===== config.mk =====
export PLATFORM = ihp-sg13g2
export DESIGN_NAME = uart_lite_tx_ctrl
export DESIGN_NICKNAME = d
export VERILOG_FILES = /design/src/rtl/uart_lite_pkg.sv /design/src/rtl/uart_lite_baud_gen.sv /design/src/rtl/uart_lite_tx_ctrl.sv
export SDC_FILE = /design/constraint.sdc
export NUM_CORES = 1
export LEC_CHECK = 0
export ABC_AREA = 1
export BUFFER_PORTS_ARGS = -buffer_cell sg13g2_buf_2
export CORE_MARGIN = 30
export CORE_UTILIZATION = 30
export CTS_BUF_LIST = sg13g2_buf_4
export DETAILED_ROUTE_END_ITERATION = 6
export PLACE_DENSITY = 0.59
export RECOVER_POWER = 100
export SYNTH_ARGS = -nofsm -noshare
export SYNTH_HDL_FRONTEND = slang
export SYNTH_SLANG_ARGS = --single-unit

===== constraint.sdc =====
create_clock -name clk_i -period 1.35 [get_ports clk_i]
set_input_delay 0.27 -clock clk_i [delete_from_list [all_inputs] [get_ports clk_i]]
set_output_delay 0.27 -clock clk_i [all_outputs]
set_load 0.02 [all_outputs]

===== src/rtl/uart_lite_pkg.sv =====
`default_nettype none
// ============================================================================
// Module      : uart_lite_pkg
// Description : Shared types and constants for the uart_lite transmit and
//               receive paths.
//               - tx_state_t   : serializer state encoding
//               - PARITY_*     : parity mode selectors
//               - BYTE_W       : data byte width
//               - parity_bit() : parity bit for a byte under a given mode
// Revision    : 1.0 - initial release
// ============================================================================
package uart_lite_pkg;

    localparam int BYTE_W      = 8;

    localparam int PARITY_NONE = 0;
    localparam int PARITY_ODD  = 1;
    localparam int PARITY_EVEN = 2;

    typedef enum logic [2:0] {
        ST_IDLE   = 3'd0,
        ST_START  = 3'd1,
        ST_DATA   = 3'd2,
        ST_PARITY = 3'd3,
        ST_STOP   = 3'd4
    } tx_state_t;

    // Odd mode makes the total count of ones (data + parity) odd, so the
    // parity bit is the inverted XOR of the data; even mode uses the XOR.
    function automatic logic parity_bit(input logic [BYTE_W-1:0] data,
                                        input int                mode);
        return (mode == PARITY_ODD) ? ~(^data) : (^data);
    endfunction

endpackage
`default_nettype wire


===== src/rtl/uart_lite_baud_gen.sv =====
`default_nettype none
// ============================================================================
// Module      : uart_lite_baud_gen
// Description : Restartable divide-by-CLKS_PER_BIT counter.
//               Counts 0..CLKS_PER_BIT-1 while run is high and is held at 0
//               otherwise. restart forces the count back to 0 at the edge.
// Ports       : clk_i    - clock
//               rst_i    - asynchronous active-high reset
//               run      - counter enable
//               restart  - synchronous return to count 0
//               tick     - high in the last cycle of each bit period
//               pre_tick - high in the cycle before tick
// Revision    : 1.0 - initial release
// ============================================================================
module uart_lite_baud_gen #(
    parameter int CLKS_PER_BIT = 868
) (
    input  logic clk_i,
    input  logic rst_i,
    input  logic run,
    input  logic restart,
    output logic tick,
    output logic pre_tick
);

    localparam int               CNT_W  = (CLKS_PER_BIT > 1) ? $clog2(CLKS_PER_BIT) : 1;
    localparam logic [CNT_W-1:0] C_LAST = CNT_W'(CLKS_PER_BIT - 1);
    localparam logic [CNT_W-1:0] C_PRE  = CNT_W'(CLKS_PER_BIT - 2);

    logic [CNT_W-1:0] r_cnt;

    always_ff @(posedge clk_i or posedge rst_i) begin
        if (rst_i) begin
            r_cnt <= '0;
        end else if (restart || !run) begin
            r_cnt <= '0;
        end else if (r_cnt == C_LAST) begin
            r_cnt <= '0;
        end else begin
            r_cnt <= r_cnt + CNT_W'(1);
        end
    end

    // tick is deliberately not gated by restart: the caller decides to
    // restart from tick itself at the end of a frame.
    assign tick     = run && (r_cnt == C_LAST);
    assign pre_tick = run && (r_cnt == C_PRE);

endmodule
`default_nettype wire


===== src/rtl/uart_lite_tx_ctrl.sv =====
`default_nettype none
// ============================================================================
// Module      : uart_lite_tx_ctrl
// Description : Transmit controller for the uart_lite FIFO path. Pops bytes
//               from a first-word-fall-through FIFO and serializes each one
//               as start bit, 8 data bits LSB first, optional parity and 1 or
//               2 stop bits. Frames run back-to-back while data is available
//               and the controller is enabled.
// Ports       : clk_i        - clock
//               rst_i        - asynchronous active-high reset
//               enable_i     - permits starting new frames
//               fifo_empty_i - FIFO empty flag
//               fifo_data_i  - FIFO head word (valid when not empty)
//               fifo_rd_o    - FIFO pop strobe (combinational)
//               tx_o         - serial line, idles high (registered)
//               busy_o       - high whenever not idle (registered)
//               tx_done_o    - pulse in the last cycle of a frame (registered)
// Revision    : 1.0 - initial release
// ============================================================================
module uart_lite_tx_ctrl #(
    parameter int CLKS_PER_BIT = 868,
    parameter int PARITY       = 0,
    parameter int STOP_BITS    = 1
) (
    input  logic       clk_i,
    input  logic       rst_i,
    input  logic       enable_i,
    input  logic       fifo_empty_i,
    input  logic [7:0] fifo_data_i,
    output logic       fifo_rd_o,
    output logic       tx_o,
    output logic       busy_o,
    output logic       tx_done_o
);

    import uart_lite_pkg::*;

    localparam bit C_HAS_PARITY = (PARITY != PARITY_NONE);

    tx_state_t         r_state;
    tx_state_t         w_state_nxt;
    logic [BYTE_W-1:0] r_shift;
    logic [BYTE_W-1:0] w_shift_nxt;
    logic [2:0]        r_bit_idx;
    logic [2:0]        w_bit_idx_nxt;
    logic              r_stop_cnt;
    logic              w_stop_cnt_nxt;
    logic              r_parity;
    logic              w_parity_nxt;
    logic              w_tx_nxt;
    logic              w_busy_nxt;
    logic              w_done_nxt;
    logic              w_pop;
    logic              w_tick;
    logic              w_pre_tick;
    logic              w_last_stop;
    logic              w_baud_run;

    assign w_baud_run  = (r_state != ST_IDLE);
    assign w_last_stop = (STOP_BITS == 1) ? 1'b1 : r_stop_cnt;

    uart_lite_baud_gen #(
        .CLKS_PER_BIT (CLKS_PER_BIT)
    ) u_baud_gen (
        .clk_i    (clk_i),
        .rst_i    (rst_i),
        .run      (w_baud_run),
        .restart  (w_pop),
        .tick     (w_tick),
        .pre_tick (w_pre_tick)
    );

    // A new byte may be taken either from idle or exactly in the final cycle
    // of the final stop bit, which is what makes frames abut with no gap.
    // The reset term keeps the strobe quiet while reset is held even though
    // the state register already reads idle.
    assign w_pop = !rst_i && enable_i && !fifo_empty_i &&
                   ((r_state == ST_IDLE) ||
                    ((r_state == ST_STOP) && w_last_stop && w_tick));

    assign fifo_rd_o = w_pop;

    always_comb begin
        w_state_nxt    = r_state;
        w_shift_nxt    = r_shift;
        w_bit_idx_nxt  = r_bit_idx;
        w_stop_cnt_nxt = r_stop_cnt;
        w_parity_nxt   = r_parity;
        w_tx_nxt       = tx_o;

        case (r_state)
            ST_IDLE: begin
                w_tx_nxt = 1'b1;
            end
            ST_START: begin
                if (w_tick) begin
                    w_state_nxt = ST_DATA;
                    w_tx_nxt    = r_shift[0];
                end
            end
            ST_DATA: begin
                if (w_tick) begin
                    if (r_bit_idx == 3'd7) begin
                        if (C_HAS_PARITY) begin
                            w_state_nxt = ST_PARITY;
                            w_tx_nxt    = r_parity;
                        end else begin
                            w_state_nxt = ST_STOP;
                            w_tx_nxt    = 1'b1;
                        end
                    end else begin
                        w_bit_idx_nxt = r_bit_idx + 3'd1;
                        w_shift_nxt   = {1'b0, r_shift[BYTE_W-1:1]};
                        w_tx_nxt      = r_shift[1];
                    end
                end
            end
            ST_PARITY: begin
                if (w_tick) begin
                    w_state_nxt = ST_STOP;
                    w_tx_nxt    = 1'b1;
                end
            end
            ST_STOP: begin
                if (w_tick) begin
                    if (w_last_stop) begin
                        w_state_nxt = ST_IDLE;
                        w_tx_nxt    = 1'b1;
                    end else begin
                        w_stop_cnt_nxt = 1'b1;
                    end
                end
            end
            default: begin
                w_state_nxt = ST_IDLE;
                w_tx_nxt    = 1'b1;
            end
        endcase

        // A pop overrides whatever the frame logic chose: load the byte,
        // compute its parity once and open the start bit.
        if (w_pop) begin
            w_state_nxt    = ST_START;
            w_shift_nxt    = fifo_data_i;
            w_bit_idx_nxt  = 3'd0;
            w_stop_cnt_nxt = 1'b0;
            w_parity_nxt   = parity_bit(fifo_data_i, PARITY);
            w_tx_nxt       = 1'b0;
        end
    end

    assign w_busy_nxt = (w_state_nxt != ST_IDLE);

    // tx_done_o is registered, so it is armed one cycle early (pre_tick)
    // to land in the final cycle of the last stop bit.
    assign w_done_nxt = (r_state == ST_STOP) && w_last_stop && w_pre_tick;

    always_ff @(posedge clk_i or posedge rst_i) begin
        if (rst_i) begin
            r_state    <= ST_IDLE;
            r_shift    <= '0;
            r_bit_idx  <= 3'd0;
            r_stop_cnt <= 1'b0;
            r_parity   <= 1'b0;
            tx_o       <= 1'b1;
            busy_o     <= 1'b0;
            tx_done_o  <= 1'b0;
        end else begin
            r_state    <= w_state_nxt;
            r_shift    <= w_shift_nxt;
            r_bit_idx  <= w_bit_idx_nxt;
            r_stop_cnt <= w_stop_cnt_nxt;
            r_parity   <= w_parity_nxt;
            tx_o       <= w_tx_nxt;
            busy_o     <= w_busy_nxt;
            tx_done_o  <= w_done_nxt;
        end
    end

endmodule
`default_nettype wire


==> results of run 1 <==
## per-layer routing
layer	vias to the layer above	GRT usage [%]
Metal5	-	0
Metal3	15	4.365
Metal1	612	-
Metal4	0	0
Metal2	458	5.670
## tightest hold or removal path, stage by stage
cell     delay (ps)
buf_2            60
nand2_1          40
o21ai_1          50
## power groups by stage
stage | clock network [uW] | registers, uW | logic [uW]
detailed placement | 0 | 1430 | 297
global route | 345 | 1420 | 331
global placement | 0 | 1430 | 297
CTS | 321 | 1420 | 298
floorplan | 0 | 1410 | 218
finish | 306 | 1410 | 289
## cells in the mapped netlist (2+ instances only)
| library cell | number | area share (%) |
|---|---|---|
| dfrbpq_1 | 27 | 52 |
| nand2_1 | 27 | 7.7 |
| nor2_1 | 24 | 6.9 |
| inv_1 | 15 | 3.2 |
| nor3_1 | 11 | 3.9 |
| nand2_2 | 10 | 4.3 |
| a21oi_1 | 9 | 3.2 |
| o21ai_1 | 9 | 3.2 |
| nand3_1 | 6 | 2.1 |
| nor2_2 | 4 | 1.7 |
| inv_2 | 3 | 0.86 |
| nand2b_1 | 3 | 1.1 |
| nor2b_1 | 3 | 1.1 |
| nor3_2 | 3 | 1.9 |
| buf_8 | 2 | 1.9 |
| inv_4 | 2 | 0.86 |
| nor2b_2 | 2 | 1.0 |
## area by class of cell
| type | instances | area, um^2 | area share, % |
|---|---|---|---|
| flip-flops and latches | 27 | 1323 | 47.71 |
| multi-input cells | 116 | 1020 | 36.78 |
| clock buffers | 5 | 72.58 | 2.618 |
| clock inverters | 1 | 5.443 | 0.1963 |
| repair buffers | 26 | 225.0 | 8.115 |
| inverters | 20 | 127.0 | 4.581 |
## sequential cells by signal (all words and copies together) (netlist names)
register,cells
u_baud_gen.r_cnt,10
r_bit_idx,3
r_state,3
tx_done_o,1
tx_o,1
busy_o,1
r_shift,8
## what timing repair did
| action | 4_1_cts | 5_1_grt |
|---|---|---|
| resized for setup | 0 | 2 |
| hold buffers | 0 | 0 |
| hold endpoints to repair | 0 | 0 |
| endpoints found under the setup margin | 0 | 1 |
## final timing paths
path                            slack [ps]           startpoint                   to  cells after the start
worst max-delay path                    90  u_baud_gen.r_cnt[0]            fifo_rd_o                      7
worst min-delay path                   250       fifo_data_i[7]           r_shift[7]                      3
worst max register to register         120  u_baud_gen.r_cnt[5]         r_bit_idx[1]                     12
worst min register to register         290                 tx_o                 tx_o                      2
max in group asynchronous              520                rst_i  u_baud_gen.r_cnt[4]                      4
min in group asynchronous              530                rst_i           r_shift[6]                      3
## cell families (layout without fill, tap and decap cells)
group                  after synthesis  after routing  share of synthesized area, %
AOI/OAI and AO/OA                   21             21                         7.927
DFF                                 27             27                         52.07
buffers and inverters               23             52                         7.357
and+or+nand+nor                     95             95                         32.64
## metrics by stage
stage | util (%) | area, um^2 | setup slack, ps | power, uW
after floorplan | - | 2542 | 137.1 | 1633
after global placement | 32.46 | 2700 | 178.2 | 1729
after detailed placement | 32.46 | 2700 | 151.6 | 1728
after CTS | 33.40 | 2778 | 28.12 | 2034
after global routing | 33.33 | 2772 | 8.110 | 2100
final | 33.33 | 2772 | 85.23 | 2008
==> results by group, run 1 <==
Synthesis
  – Synth cell types: 23
  – YS warnings: 1
  – Synth Register Bits: 27
  – Commonest register cell after synthesis: dfrbpq_1
  – Synth Instances: ~170
  – Seq/Total Area, Yosys: approximately 52%
  – Synth Cell Area: ~2500 um^2
  – Syn Area/Cell: ~15 um^2
  – Post-synth net total: 178

Cells and area
  – Most frequent cells in the layout: nand2_1 (30), dfrbpq_1 (27), nor2_1 (24)
  – Diodes inserted: 0
  – Final Non-Filler Cells: 195
  – Fillcell total: around 570
  – Syn-to-layout area delta: 9.143%
  – Share of cells above drive strength 1: between 10% and 20%
  – Final Net Count: approximately 210
  – Commonest non-fill, non-tap cell in the layout: nand2_1

Pwr
  – Sw Share: 20.39%
  – Logic gate share of total power: between 10 and 15%
  – PD cells: slightly above 700 nW/um^2
  – Internal Power: roughly 1600 uW
  – Clock Power Share: about 15%
  – Lkg Pwr: 0.3530 uW
  – Net Sw Power: roughly 400 uW
  – Maximum VDD drop: between 5 and 6 mV
  – Seq pwr share: 70.4%

Timing
  – Max-fanout violation count: 0
  – Tcrit/Tclk final: 93.69%
  – Clock Skew: a little under 5 ps
  – Worst-margin pin slew: between 200 and 250 ps
  – Fmax: 790.7 MHz
  – Fin crit period: 1265 ps
  – Final-report setup violation count: 0
  – Hold Violations, Final: 0
  – Slew margin rel.: about nine tenths
  – WHS: 248.0 ps
  – RSZ-0062 raised after global routing: no
  – Setup TNS: 0 ps
  – Slew Limit Fails: 0

Floorplanning
  – Core ar.: between 8000 and 9000 um^2
  – # IOs: 16
  – Die height: approximately 150 um
  – Initial Util: 30.54%
  – Die W: ~150 um
  – Die area: around 23000 um^2
  – Rows: 24
  – Tap cells: 0

Global routing
  – Aggregate global-route resource usage: 2.476%
  – Grt total ovfl: 0
  – Antenna violations before repair: 0
  – Vias in the first global route: 1100
  – Largest net degree at the start of global routing: 9
  – First-pass GRT wire length: around 6.4 mm

Routing
  – Drt first pass iters: 4
  – DR WL Metal3: just over 2 mm
  – WL Metal4: between 40 and 50 um
  – Final wirelength: 4.108 mm
  – DR vias: between 1000 and 1500
  – Highest routed layer: Metal4
  – Routed WL per cell: 21.07 um
  – Iter 0 DRT Violations: 81
  – DRC: 0
  – Vias per std cell: 5.564
  – Length of routed wiring on Metal2: between 2 and 2.5 mm
  – ANT nets after route: 0

Clocking
  – CTS sink count: 27
  – Setup Fix Bufs, Post-CTS: 0
  – Max clock buf depth: 2
  – CTS root buffer: buf_4
  – CTS buffer count: 5
  – TritonCTS clock tree: built
  – Skew-Pair Late Insertion Delay: 200 ps
  – H-tree Lvls: 2
  – Clk pin slew, worst setup/hold paths: 50 ps

Critical path
  – Worst path max stage delay: 220 ps
  – CP max stage cell: dfrbpq_1
  – Worst EP required: around 1100 ps
  – Arrival time at the worst endpoint: just under 1000 ps
  – Worst path bufs/invs: 2
  – Crit-path most repeated cell: nand2_2
  – CP Capture Type: primary output
  – CP Max Fanout: 8
  – Worst setup SP type: flop
  – Top delay family on crit path: simple AND/OR/NAND/NOR gates
  – Critical path class: flop to primary output
  – CP cell instances: nand2_2 > nor3_1 > nand2_2 > nand2_1 > nand2_2 > inv_4 > buf_8

Placed design
  – HPWL Detailed: 3.220 mm
  – Gp weighted congestion: ~0.49
  – Inst Count DP: 189
  – # port buffers: 15

Worst hold path
  – Hold WC Path Type: input pin to flop

Run
  – MaxCap Viol Count: 0

Status
  – Outcome: finished, final reports clean
Power figures use the tool's default switching activity.
==> run 2: changes to the inputs <==
--- a/config.mk
+++ b/config.mk
@@ -13,6 +13,8 @@
 export DETAILED_ROUTE_END_ITERATION = 6
 export PLACE_DENSITY = 0.59
 export RECOVER_POWER = 100
+export SETUP_SLACK_MARGIN = 0.1
 export SYNTH_ARGS = -nofsm -noshare
 export SYNTH_HDL_FRONTEND = slang
+export SYNTH_HIERARCHICAL = 1
 export SYNTH_SLANG_ARGS = --single-unit
==> run 2 against run 1 <==
Clock power rose by 5%; the flow now finishes with violations (setup timing); routed wire length rose by 15%; critical path type unchanged; clock skew barely moved; area after synthesis rose by 0.64%; critical endpoint unchanged; fmax fell by 14%.
==> results by group, run 2 <==
Critical path
  – Flop2flop setup slack: -110 ps (-230 ps)
  – Top delay family on crit path: simple AND/OR/NAND/NOR gates
  – CP cell instances: nand2_2 > inv_2 > nand3_1 > nor3_2 > and2_2 > inv_4 > nand2_2 > nand2_2 > nor2_2 > buf_8
  – Worst reg2reg endpoint: u_baud_gen/r_cnt[8]
  – Worst EP required: 1080 ps (about the same)
  – Critical path class: flop to primary output
  – CP Max Fanout: 2 (-6)
  – Crit-path most repeated cell: nand2_2
  – Arrival time at the worst endpoint: 1200 ps (+210 ps)
  – Worst setup SP type: flop
  – CP Capture Type: primary output
  – Worst path bufs/invs: 3 (+1)
  – R2R cell count: 16 (+4)
  – Worst r2r src: u_baud_gen/r_cnt[5]
  – CP max stage cell: dfrbpq_2
  – Worst path max stage delay: 200 ps (-20 ps)

Cells and area
  – Max reg flops: 10 (unchanged)
  – Most frequent cells in the layout: buf_1 (37), nand2_1 (27), dfrbpq_1 (25)
  – Diodes inserted: 0 (unchanged)
  – Commonest non-fill, non-tap cell in the layout: buf_1
  – Top Registers: u_baud_gen/r_cnt (10), r_shift (8)
  – Share of cells above drive strength 1: 24.79% (+5.3 points)
  – Final Util: 38.85% (+5.5 points)
  – Final Non-Filler Cells: 238 (+22%)
  – Syn-to-layout area delta: 26.40%
  – Largest Register: u_baud_gen/r_cnt
  – Final Net Count: 249 (+20%)

Routing
  – Iter 0 DRT Violations: 43 (-47%)
  – Vias per std cell: 5.277 (-5.2%)
  – Final wirelength: 4.743 mm (+15%)
  – Drt first pass iters: 4 (unchanged)
  – DR vias: 1256 (+16%)
  – Routed WL per cell: 19.93 um (-5.4%)
  – ANT nets after route: 0 (unchanged)
  – DRC: 0 (unchanged)

Floorplanning
  – Die height: 152.3 um (+0.19%)
  – Tap cells: 0 (unchanged)
  – Core ar.: 8317 um^2 (unchanged)
  – Rows: 24 (unchanged)
  – Die W: 152.3 um (+0.19%)
  – Initial Util: 30.74% (+0.20 points)
  – # IOs: 16 (unchanged)
  – Die area: 23200 um^2 (+0.39%)

Clocking
  – TritonCTS clock tree: built
  – Skew-Pair Late Insertion Delay: 200 ps (about the same)
  – Clk pin slew, worst setup/hold paths: 50 ps (about the same)
  – H-tree Lvls: 2 (unchanged)
  – Max clock buf depth: 2 (unchanged)
  – CTS buffer count: 5 (unchanged)
  – CTS root buffer: buf_4
  – CTS sink count: 27 (unchanged)

Placed design
  – Gp weighted congestion: 0.5035 (+2.3%)
  – # port buffers: 15 (unchanged)
  – Dpl ws: -67.30 ps (-218.9 ps)
  – Inst Count DP: 203 (+7.4%)
  – HPWL Detailed: 3.511 mm (+9.0%)

Timing
  – Clock Skew: 5.303 ps (+0.3576 ps)
  – WHS: 235.2 ps (-12.79 ps)
  – Fmax: 680.6 MHz (-14%)
  – Hold Violations, Final: 0 (unchanged)
  – Max-fanout violation count: 0 (unchanged)
  – Worst-margin pin slew: 229.1 ps (+2.646 ps)
  – Slew margin rel.: 90.86% (-0.11 points)
  – Fin worst setup slack: -119.2 ps (-204.5 ps)
  – Tcrit/Tclk final: 108.8% (+15 points)
  – RSZ-0062 raised after global routing: yes
  – Final-report setup violation count: 19 (+19)
  – Slew Limit Fails: 0 (unchanged)
  – Fin crit period: 1469 ps (+204.5 ps)

Pwr
  – Lkg Pwr: 0.3319 uW (-6.0%)
  – Internal Power: 1844 uW (+15%)
  – Seq pwr share: 64.4% (-6.0 points)
  – Maximum VDD drop: 7.239 mV (+23%)
  – Logic gate share of total power: 22.0% (+7.6 points)
  – Power Total: 2363 uW (+18%)
  – PD cells: 731.3 nW/um^2 (+0.97%)
  – Net Sw Power: 519.0 uW (+27%)
  – Clock Power Share: 13.6% (-1.6 points)
  – Sw Share: 21.96% (+1.6 points)

Synthesis
  – Most used standard cell by instance count after synthesis: nand2_1
  – Seq/Total Area, Yosys: 51.74% (-0.33 points)
  – Largest area contributor in the netlist: dfrbpq_1
  – Post-synth net total: 184 (+3.4%)
  – Synth Instances: 172 (+3.6%)
  – Synth cell types: 20 (-13%)
  – Area share of the largest cell type after synthesis: 51.74% (-0.33 points)
  – Synth Cell Area: 2556 um^2 (+0.64%)
  – Synth Register Bits: 27 (unchanged)
  – Commonest register cell after synthesis: dfrbpq_1
  – Syn Area/Cell: 14.86 um^2 (-2.9%)
  – Ranking of synthesized cells by area: dfrbpq_1 (52%), nand2_1 (9.1%), nand3_1 (5.0%)
  – YS warnings: 4 (+3)
  – Post-synth top cells: nand2_1 (32), dfrbpq_1 (27), inv_1 (20)

Global routing
  – Aggregate global-route resource usage: 2.800% (+0.32 points)
  – Vias in the first global route: 1288 (+17%)
  – First-pass GRT wire length: 7.488 mm (+17%)
  – Antenna violations before repair: 0 (unchanged)
  – Grt total ovfl: 0 (unchanged)
  – Largest net degree at the start of global routing: 9 (unchanged)

Worst hold path
  – Hold WC Path Type: input pin to flop
  – Hold path cells: 3 (unchanged)
  – Hold_sp: fifo_data_i[7]
  – Hold worst-path end: r_shift[7]

Status
  – Failing checks: setup timing
  – Outcome: finished with violations

Run
  – MaxCap Viol Count: 0 (unchanged)
[run 2: changes by cell type after synthesis, sizes merged, moves of 2 or more]
cell / before / now
a22oi: 1 / 5
inv: 20 / 23
a21oi: 10 / 8
nor2: 28 / 20
nor3: 14 / 9
nand3: 6 / 14
nor2b: 5 / 12
buf: 3 / 1
nand2b: 3 / 5
[run 2: cell families (layout without fill, tap and decap cells)]
group,count (synthesis),after routing,share of synthesized area [%]
buffers and inverters,24,90,6.459
DFF,27,27,51.74
and+or+nand+nor,99,99,33.43
xor gates and xnor gates,1,1,0.5678
AOI/OAI and AO/OA,21,21,7.800
[run 2: metal layers]
metal / wire length [um] / vias to the layer above / GRT usage (%)
Metal5: 0 / - / 0
Metal4: 8 / 0 / 0
Metal3: 2258 / 4 / 4.843
Metal2: 2476 / 545 / 6.532
Metal1: - / 707 / -
[run 2: tightest hold or removal path: cells and delay by family]
kind | cells | cell delay [ps]
AOI/OAI and AO/OA | 1 | 40
and+or+nand+nor | 1 | 40
buffers and inverters | 1 | 60
[run 2: what timing repair did]
action                                  in CTS  in global routing
pin swaps                                    5                  4
gates resized for setup                      6                 14
cloned                                       0                  0
hold buffers                                 0                  0
setup buffers                               19                  8
endpoints found under the hold margin        0                  0
endpoints found under the setup margin      25                 27
[run 2: cell type report]
class / instances / area [um^2]
Timing Repair Buffer: 59 / 560.7
Multi-Input combinational cell: 121 / 1109
Clock buffer: 5 / 72.58
Fill cell: 538 / 5086
Sequential cell: 27 / 1326
Inverter: 23 / 147.0
Clock inverter: 3 / 16.33
[run 2: power by group through the flow]
stage	logic [uW]	registers, uW	clock network, uW
floorplan	304	1520	0
global placement	408	1540	0
detailed placement	418	1540	0
CTS	508	1520	328
global route	593	1540	355
finish	520	1520	321
[run 2: through the flow]
stage / cell area, um^2 / TNS (ps)
2_1_floorplan: 2587 / 0
4_1_cts: 3110 / -686.0
5_1_grt: 3231 / -3671
3_5_place_dp: 2841 / -395.9
6_report: 3231 / -1024
3_3_place_gp: 2841 / 0
[run 2: how the worst max path moves through the flow]
stage | start | endpoint | depth (start not counted) | slack, ps
CTS | u_baud_gen/r_cnt[5] | fifo_rd_o | 10 | -100
global route | u_baud_gen/r_cnt[5] | fifo_rd_o | 10 | -220
global placement | u_baud_gen/r_cnt[4] | r_shift[5] | 12 | 40
detailed placement | u_baud_gen/r_cnt[6] | r_shift[2] | 13 | -70
finish | u_baud_gen/r_cnt[5] | fifo_rd_o | 10 | -120
floorplan | u_baud_gen/r_cnt[5] | u_baud_gen/r_cnt[8] | 15 | 20
==> run 3: changes to the inputs <==
--- a/config.mk
+++ b/config.mk
@@ -10,6 +10,7 @@
 export CORE_MARGIN = 30
 export CORE_UTILIZATION = 30
 export CTS_BUF_LIST = sg13g2_buf_4
+export CTS_CLUSTER_DIAMETER = 30
 export DETAILED_ROUTE_END_ITERATION = 6
 export PLACE_DENSITY = 0.59
 export RECOVER_POWER = 100
==> constraint.sdc (replaced) <==
create_clock -name clk_i -period 1.2 [get_ports clk_i]
set_input_delay 0.24 -clock clk_i [delete_from_list [all_inputs] [get_ports clk_i]]
set_output_delay 0.24 -clock clk_i [all_outputs]
set_load 0.02 [all_outputs]
==> run 3 against run 2 <==
The flow still finishes with violations (setup timing); critical endpoint is now tx_done_o; via count grew 16%; non-clock buffer count rose by 31; routed wire length is 16% higher; highest routed layer unchanged; sequential power rose by 13%.
==> results by group, run 3 (synthesis results as in run 2) <==
Routing
  – ANT nets after route: 0 (unchanged)
  – Vias per std cell: 5.420 (+2.7%)
  – Drt first pass iters: 4 (unchanged)
  – Final wirelength: 5.482 mm (+16%)
  – DR vias: 1458 (+16%)
  – Iter 0 DRT Violations: 64 (+49%)
  – DRC: 0 (unchanged)
  – Routed WL per cell: 20.38 um (+2.3%)

Floorplanning
  – # IOs: 16 (unchanged)
  – Rows: 24 (unchanged)
  – Initial Util: 30.74% (unchanged)
  – Die height: 152.3 um (unchanged)
  – Tap cells: 0 (unchanged)
  – Die W: 152.3 um (unchanged)
  – Die area: 23200 um^2 (unchanged)
  – Core ar.: 8317 um^2 (unchanged)

Placed design
  – Dpl ws: -94.76 ps (-27.47 ps)
  – HPWL Detailed: 3.558 mm (+1.3%)
  – Gp weighted congestion: 0.4861 (-3.5%)
  – Placed inst area: 3045 um^2 (+7.2%)
  – Inst Count DP: 229 (+13%)
  – # port buffers: 15 (unchanged)

Cells and area
  – Diodes inserted: 0 (unchanged)
  – Multi-input gate area: 1187 um^2 (+7.0%)
  – Final Net Count: 280 (+12%)
  – Share of cells above drive strength 1: 30.86% (+6.1 points)
  – Final instance area: 3558 um^2 (+10%)
  – Final Non-Filler Cells: 269 (+13%)
  – Commonest non-fill, non-tap cell in the layout: buf_1
  – Most frequent cells in the layout: buf_1 (60), dfrbpq_1 (25), buf_2 (24)
  – Fillcell total: 520 (-3.3%)
  – FF+latch area: 1326 um^2 (unchanged)
  – Largest Register: u_baud_gen/r_cnt
  – Max reg flops: 10 (unchanged)
  – Top Registers: u_baud_gen/r_cnt (10), r_shift (8)
  – Syn-to-layout area delta: 39.18%

Timing
  – Clock Skew: 3.960 ps (-1.343 ps)
  – Worst-margin pin slew: 231.9 ps (+2.791 ps)
  – Setup TNS: -8771 ps (-7747 ps)
  – Max-fanout violation count: 0 (unchanged)
  – RSZ-0062 raised after global routing: yes
  – Slew Limit Fails: 0 (unchanged)
  – Final-report setup violation count: 28 (+9)
  – Hold Violations, Final: 0 (unchanged)
  – Fmax: roughly 590 MHz
  – Tcrit/Tclk final: 142.4%
  – Slew margin rel.: 90.75% (-0.11 points)
  – Fin worst setup slack: -508.7 ps (-389.5 ps)
  – Fin crit period: 1709 ps

Critical path
  – Top delay family on crit path: buffers and inverters
  – Worst EP required: 1280 ps (+200 ps)
  – CP max stage cell: dfrbpq_1
  – Worst setup SP type: flop
  – Arrival time at the worst endpoint: 1790 ps (+590 ps)
  – CP Max Fanout: 2 (unchanged)
  – Worst path max stage delay: 190 ps (about the same)
  – CP Capture Type: flop
  – Critical path class: flop to flop
  – Worst path bufs/invs: 12 (+9)
  – Crit-path most repeated cell: buf_1
  – CP cell instances: nor2_1 > nand3_1 > buf_1 > buf_1 > buf_1 > buf_1 > buf_2 > buf_1 > buf_2 > buf_1 > buf_1 > buf_2 > buf_2 > buf_2 > nor4_2 > nor2b_1

Global routing
  – First-pass GRT wire length: 8.172 mm (+9.1%)
  – Largest net degree at the start of global routing: 9 (unchanged)
  – Grt total ovfl: 0 (unchanged)
  – Aggregate global-route resource usage: 3.095% (+0.29 points)
  – Vias in the first global route: 1407 (+9.2%)
  – Antenna violations before repair: 0 (unchanged)

Pwr
  – Maximum VDD drop: 6.123 mV (-15%)
  – Clock Power Share: 13.1% (-0.5 points)
  – Net Sw Power: 641.2 uW (+24%)
  – Power Total: 2772 uW (+17%)
  – Internal Power: 2130 uW (+16%)
  – Logic gate share of total power: 25.0% (+3.0 points)
  – PD cells: 779.0 nW/um^2 (+6.5%)
  – Seq pwr share: 62.0% (-2.4 points)
  – Sw Share: 23.13% (+1.2 points)
  – Lkg Pwr: 0.3168 uW (-4.5%)

Run
  – MaxCap Viol Count: 0 (unchanged)

Clocking
  – CTS sink count: 27 (unchanged)
  – Clk pin slew, worst setup/hold paths: 50 ps (about the same)
  – Skew-Pair Late Insertion Delay: 200 ps (about the same)
  – TritonCTS clock tree: built
  – CTS root buffer: buf_4
  – CTS buffer count: 5 (unchanged)
  – H-tree Lvls: 2 (unchanged)
  – Max clock buf depth: 2 (unchanged)

Status
  – Failing checks: setup timing
  – Outcome: finished with violations

Worst hold path
  – Hold WC Path Type: input pin to flop
[run 3: area by class of cell]
cell class | instances | share of cell area, %
sequential | 27 | 37.28
multi-input combinational | 121 | 33.35
timing repair buffer | 90 | 22.69
clock buffer | 5 | 2.040
inverter | 23 | 4.182
clock inverter | 3 | 0.4589
[run 3: stage by stage]
stage	util [%]	hold slack [ps]
2_1_floorplan	-	264.4
6_report	42.78	203.4
5_1_grt	42.78	207.2
3_5_place_dp	36.61	287.0
3_3_place_gp	36.61	281.8
4_1_cts	40.97	196.3
[run 3: metal layers]
metal	GRT usage [%]	vias to the layer above	wire, um
Metal5	0	-	0
Metal4	0.3074	0	248
Metal3	5.036	39	2346
Metal2	7.320	654	2888
Metal1	-	765	-
[run 3: worst paths after layout]
| kind | depth (start not counted) | end | startpoint | slack, ps |
|---|---|---|---|---|
| worst min register to register | 2 | tx_o | tx_o | 300 |
| worst max-delay path | 16 | tx_done_o | u_baud_gen/r_cnt[3] | -510 |
| worst max register to register | 16 | tx_done_o | u_baud_gen/r_cnt[3] | -510 |
| max in group asynchronous | 4 | r_shift[1] | rst_i | 460 |
| min in group asynchronous | 2 | u_baud_gen/r_cnt[3] | rst_i | 450 |
| worst min-delay path | 3 | r_shift[7] | fifo_data_i[7] | 200 |
[run 3: worst reg2reg max path, delay by kind of cell, from the launching register on]
family | cells | stage delay, ps
buffers and inverters | 12 | 910
flip-flops | 1 | 190
AND/OR/NAND/NOR | 4 | 490
[run 3: power by group through the flow]
| stage | registers (uW) | logic (uW) | clock network (uW) |
|---|---|---|---|
| finish | 1720 | 692 | 362 |
| floorplan | 1710 | 342 | 0 |
| global route | 1740 | 761 | 407 |
| CTS | 1700 | 597 | 374 |
| global placement | 1710 | 551 | 0 |
| detailed placement | 1710 | 561 | 0 |
[run 3: repair_timing]
| action | 4_1_cts | 5_1_grt |
|---|---|---|
| gates resized for setup | 8 | 31 |
| hold buffers | 0 | 0 |
| setup endpoints to repair | 27 | 28 |
| endpoints found under the hold margin | 0 | 0 |
| pin swaps | 8 | 11 |
| setup buffers | 28 | 4 |
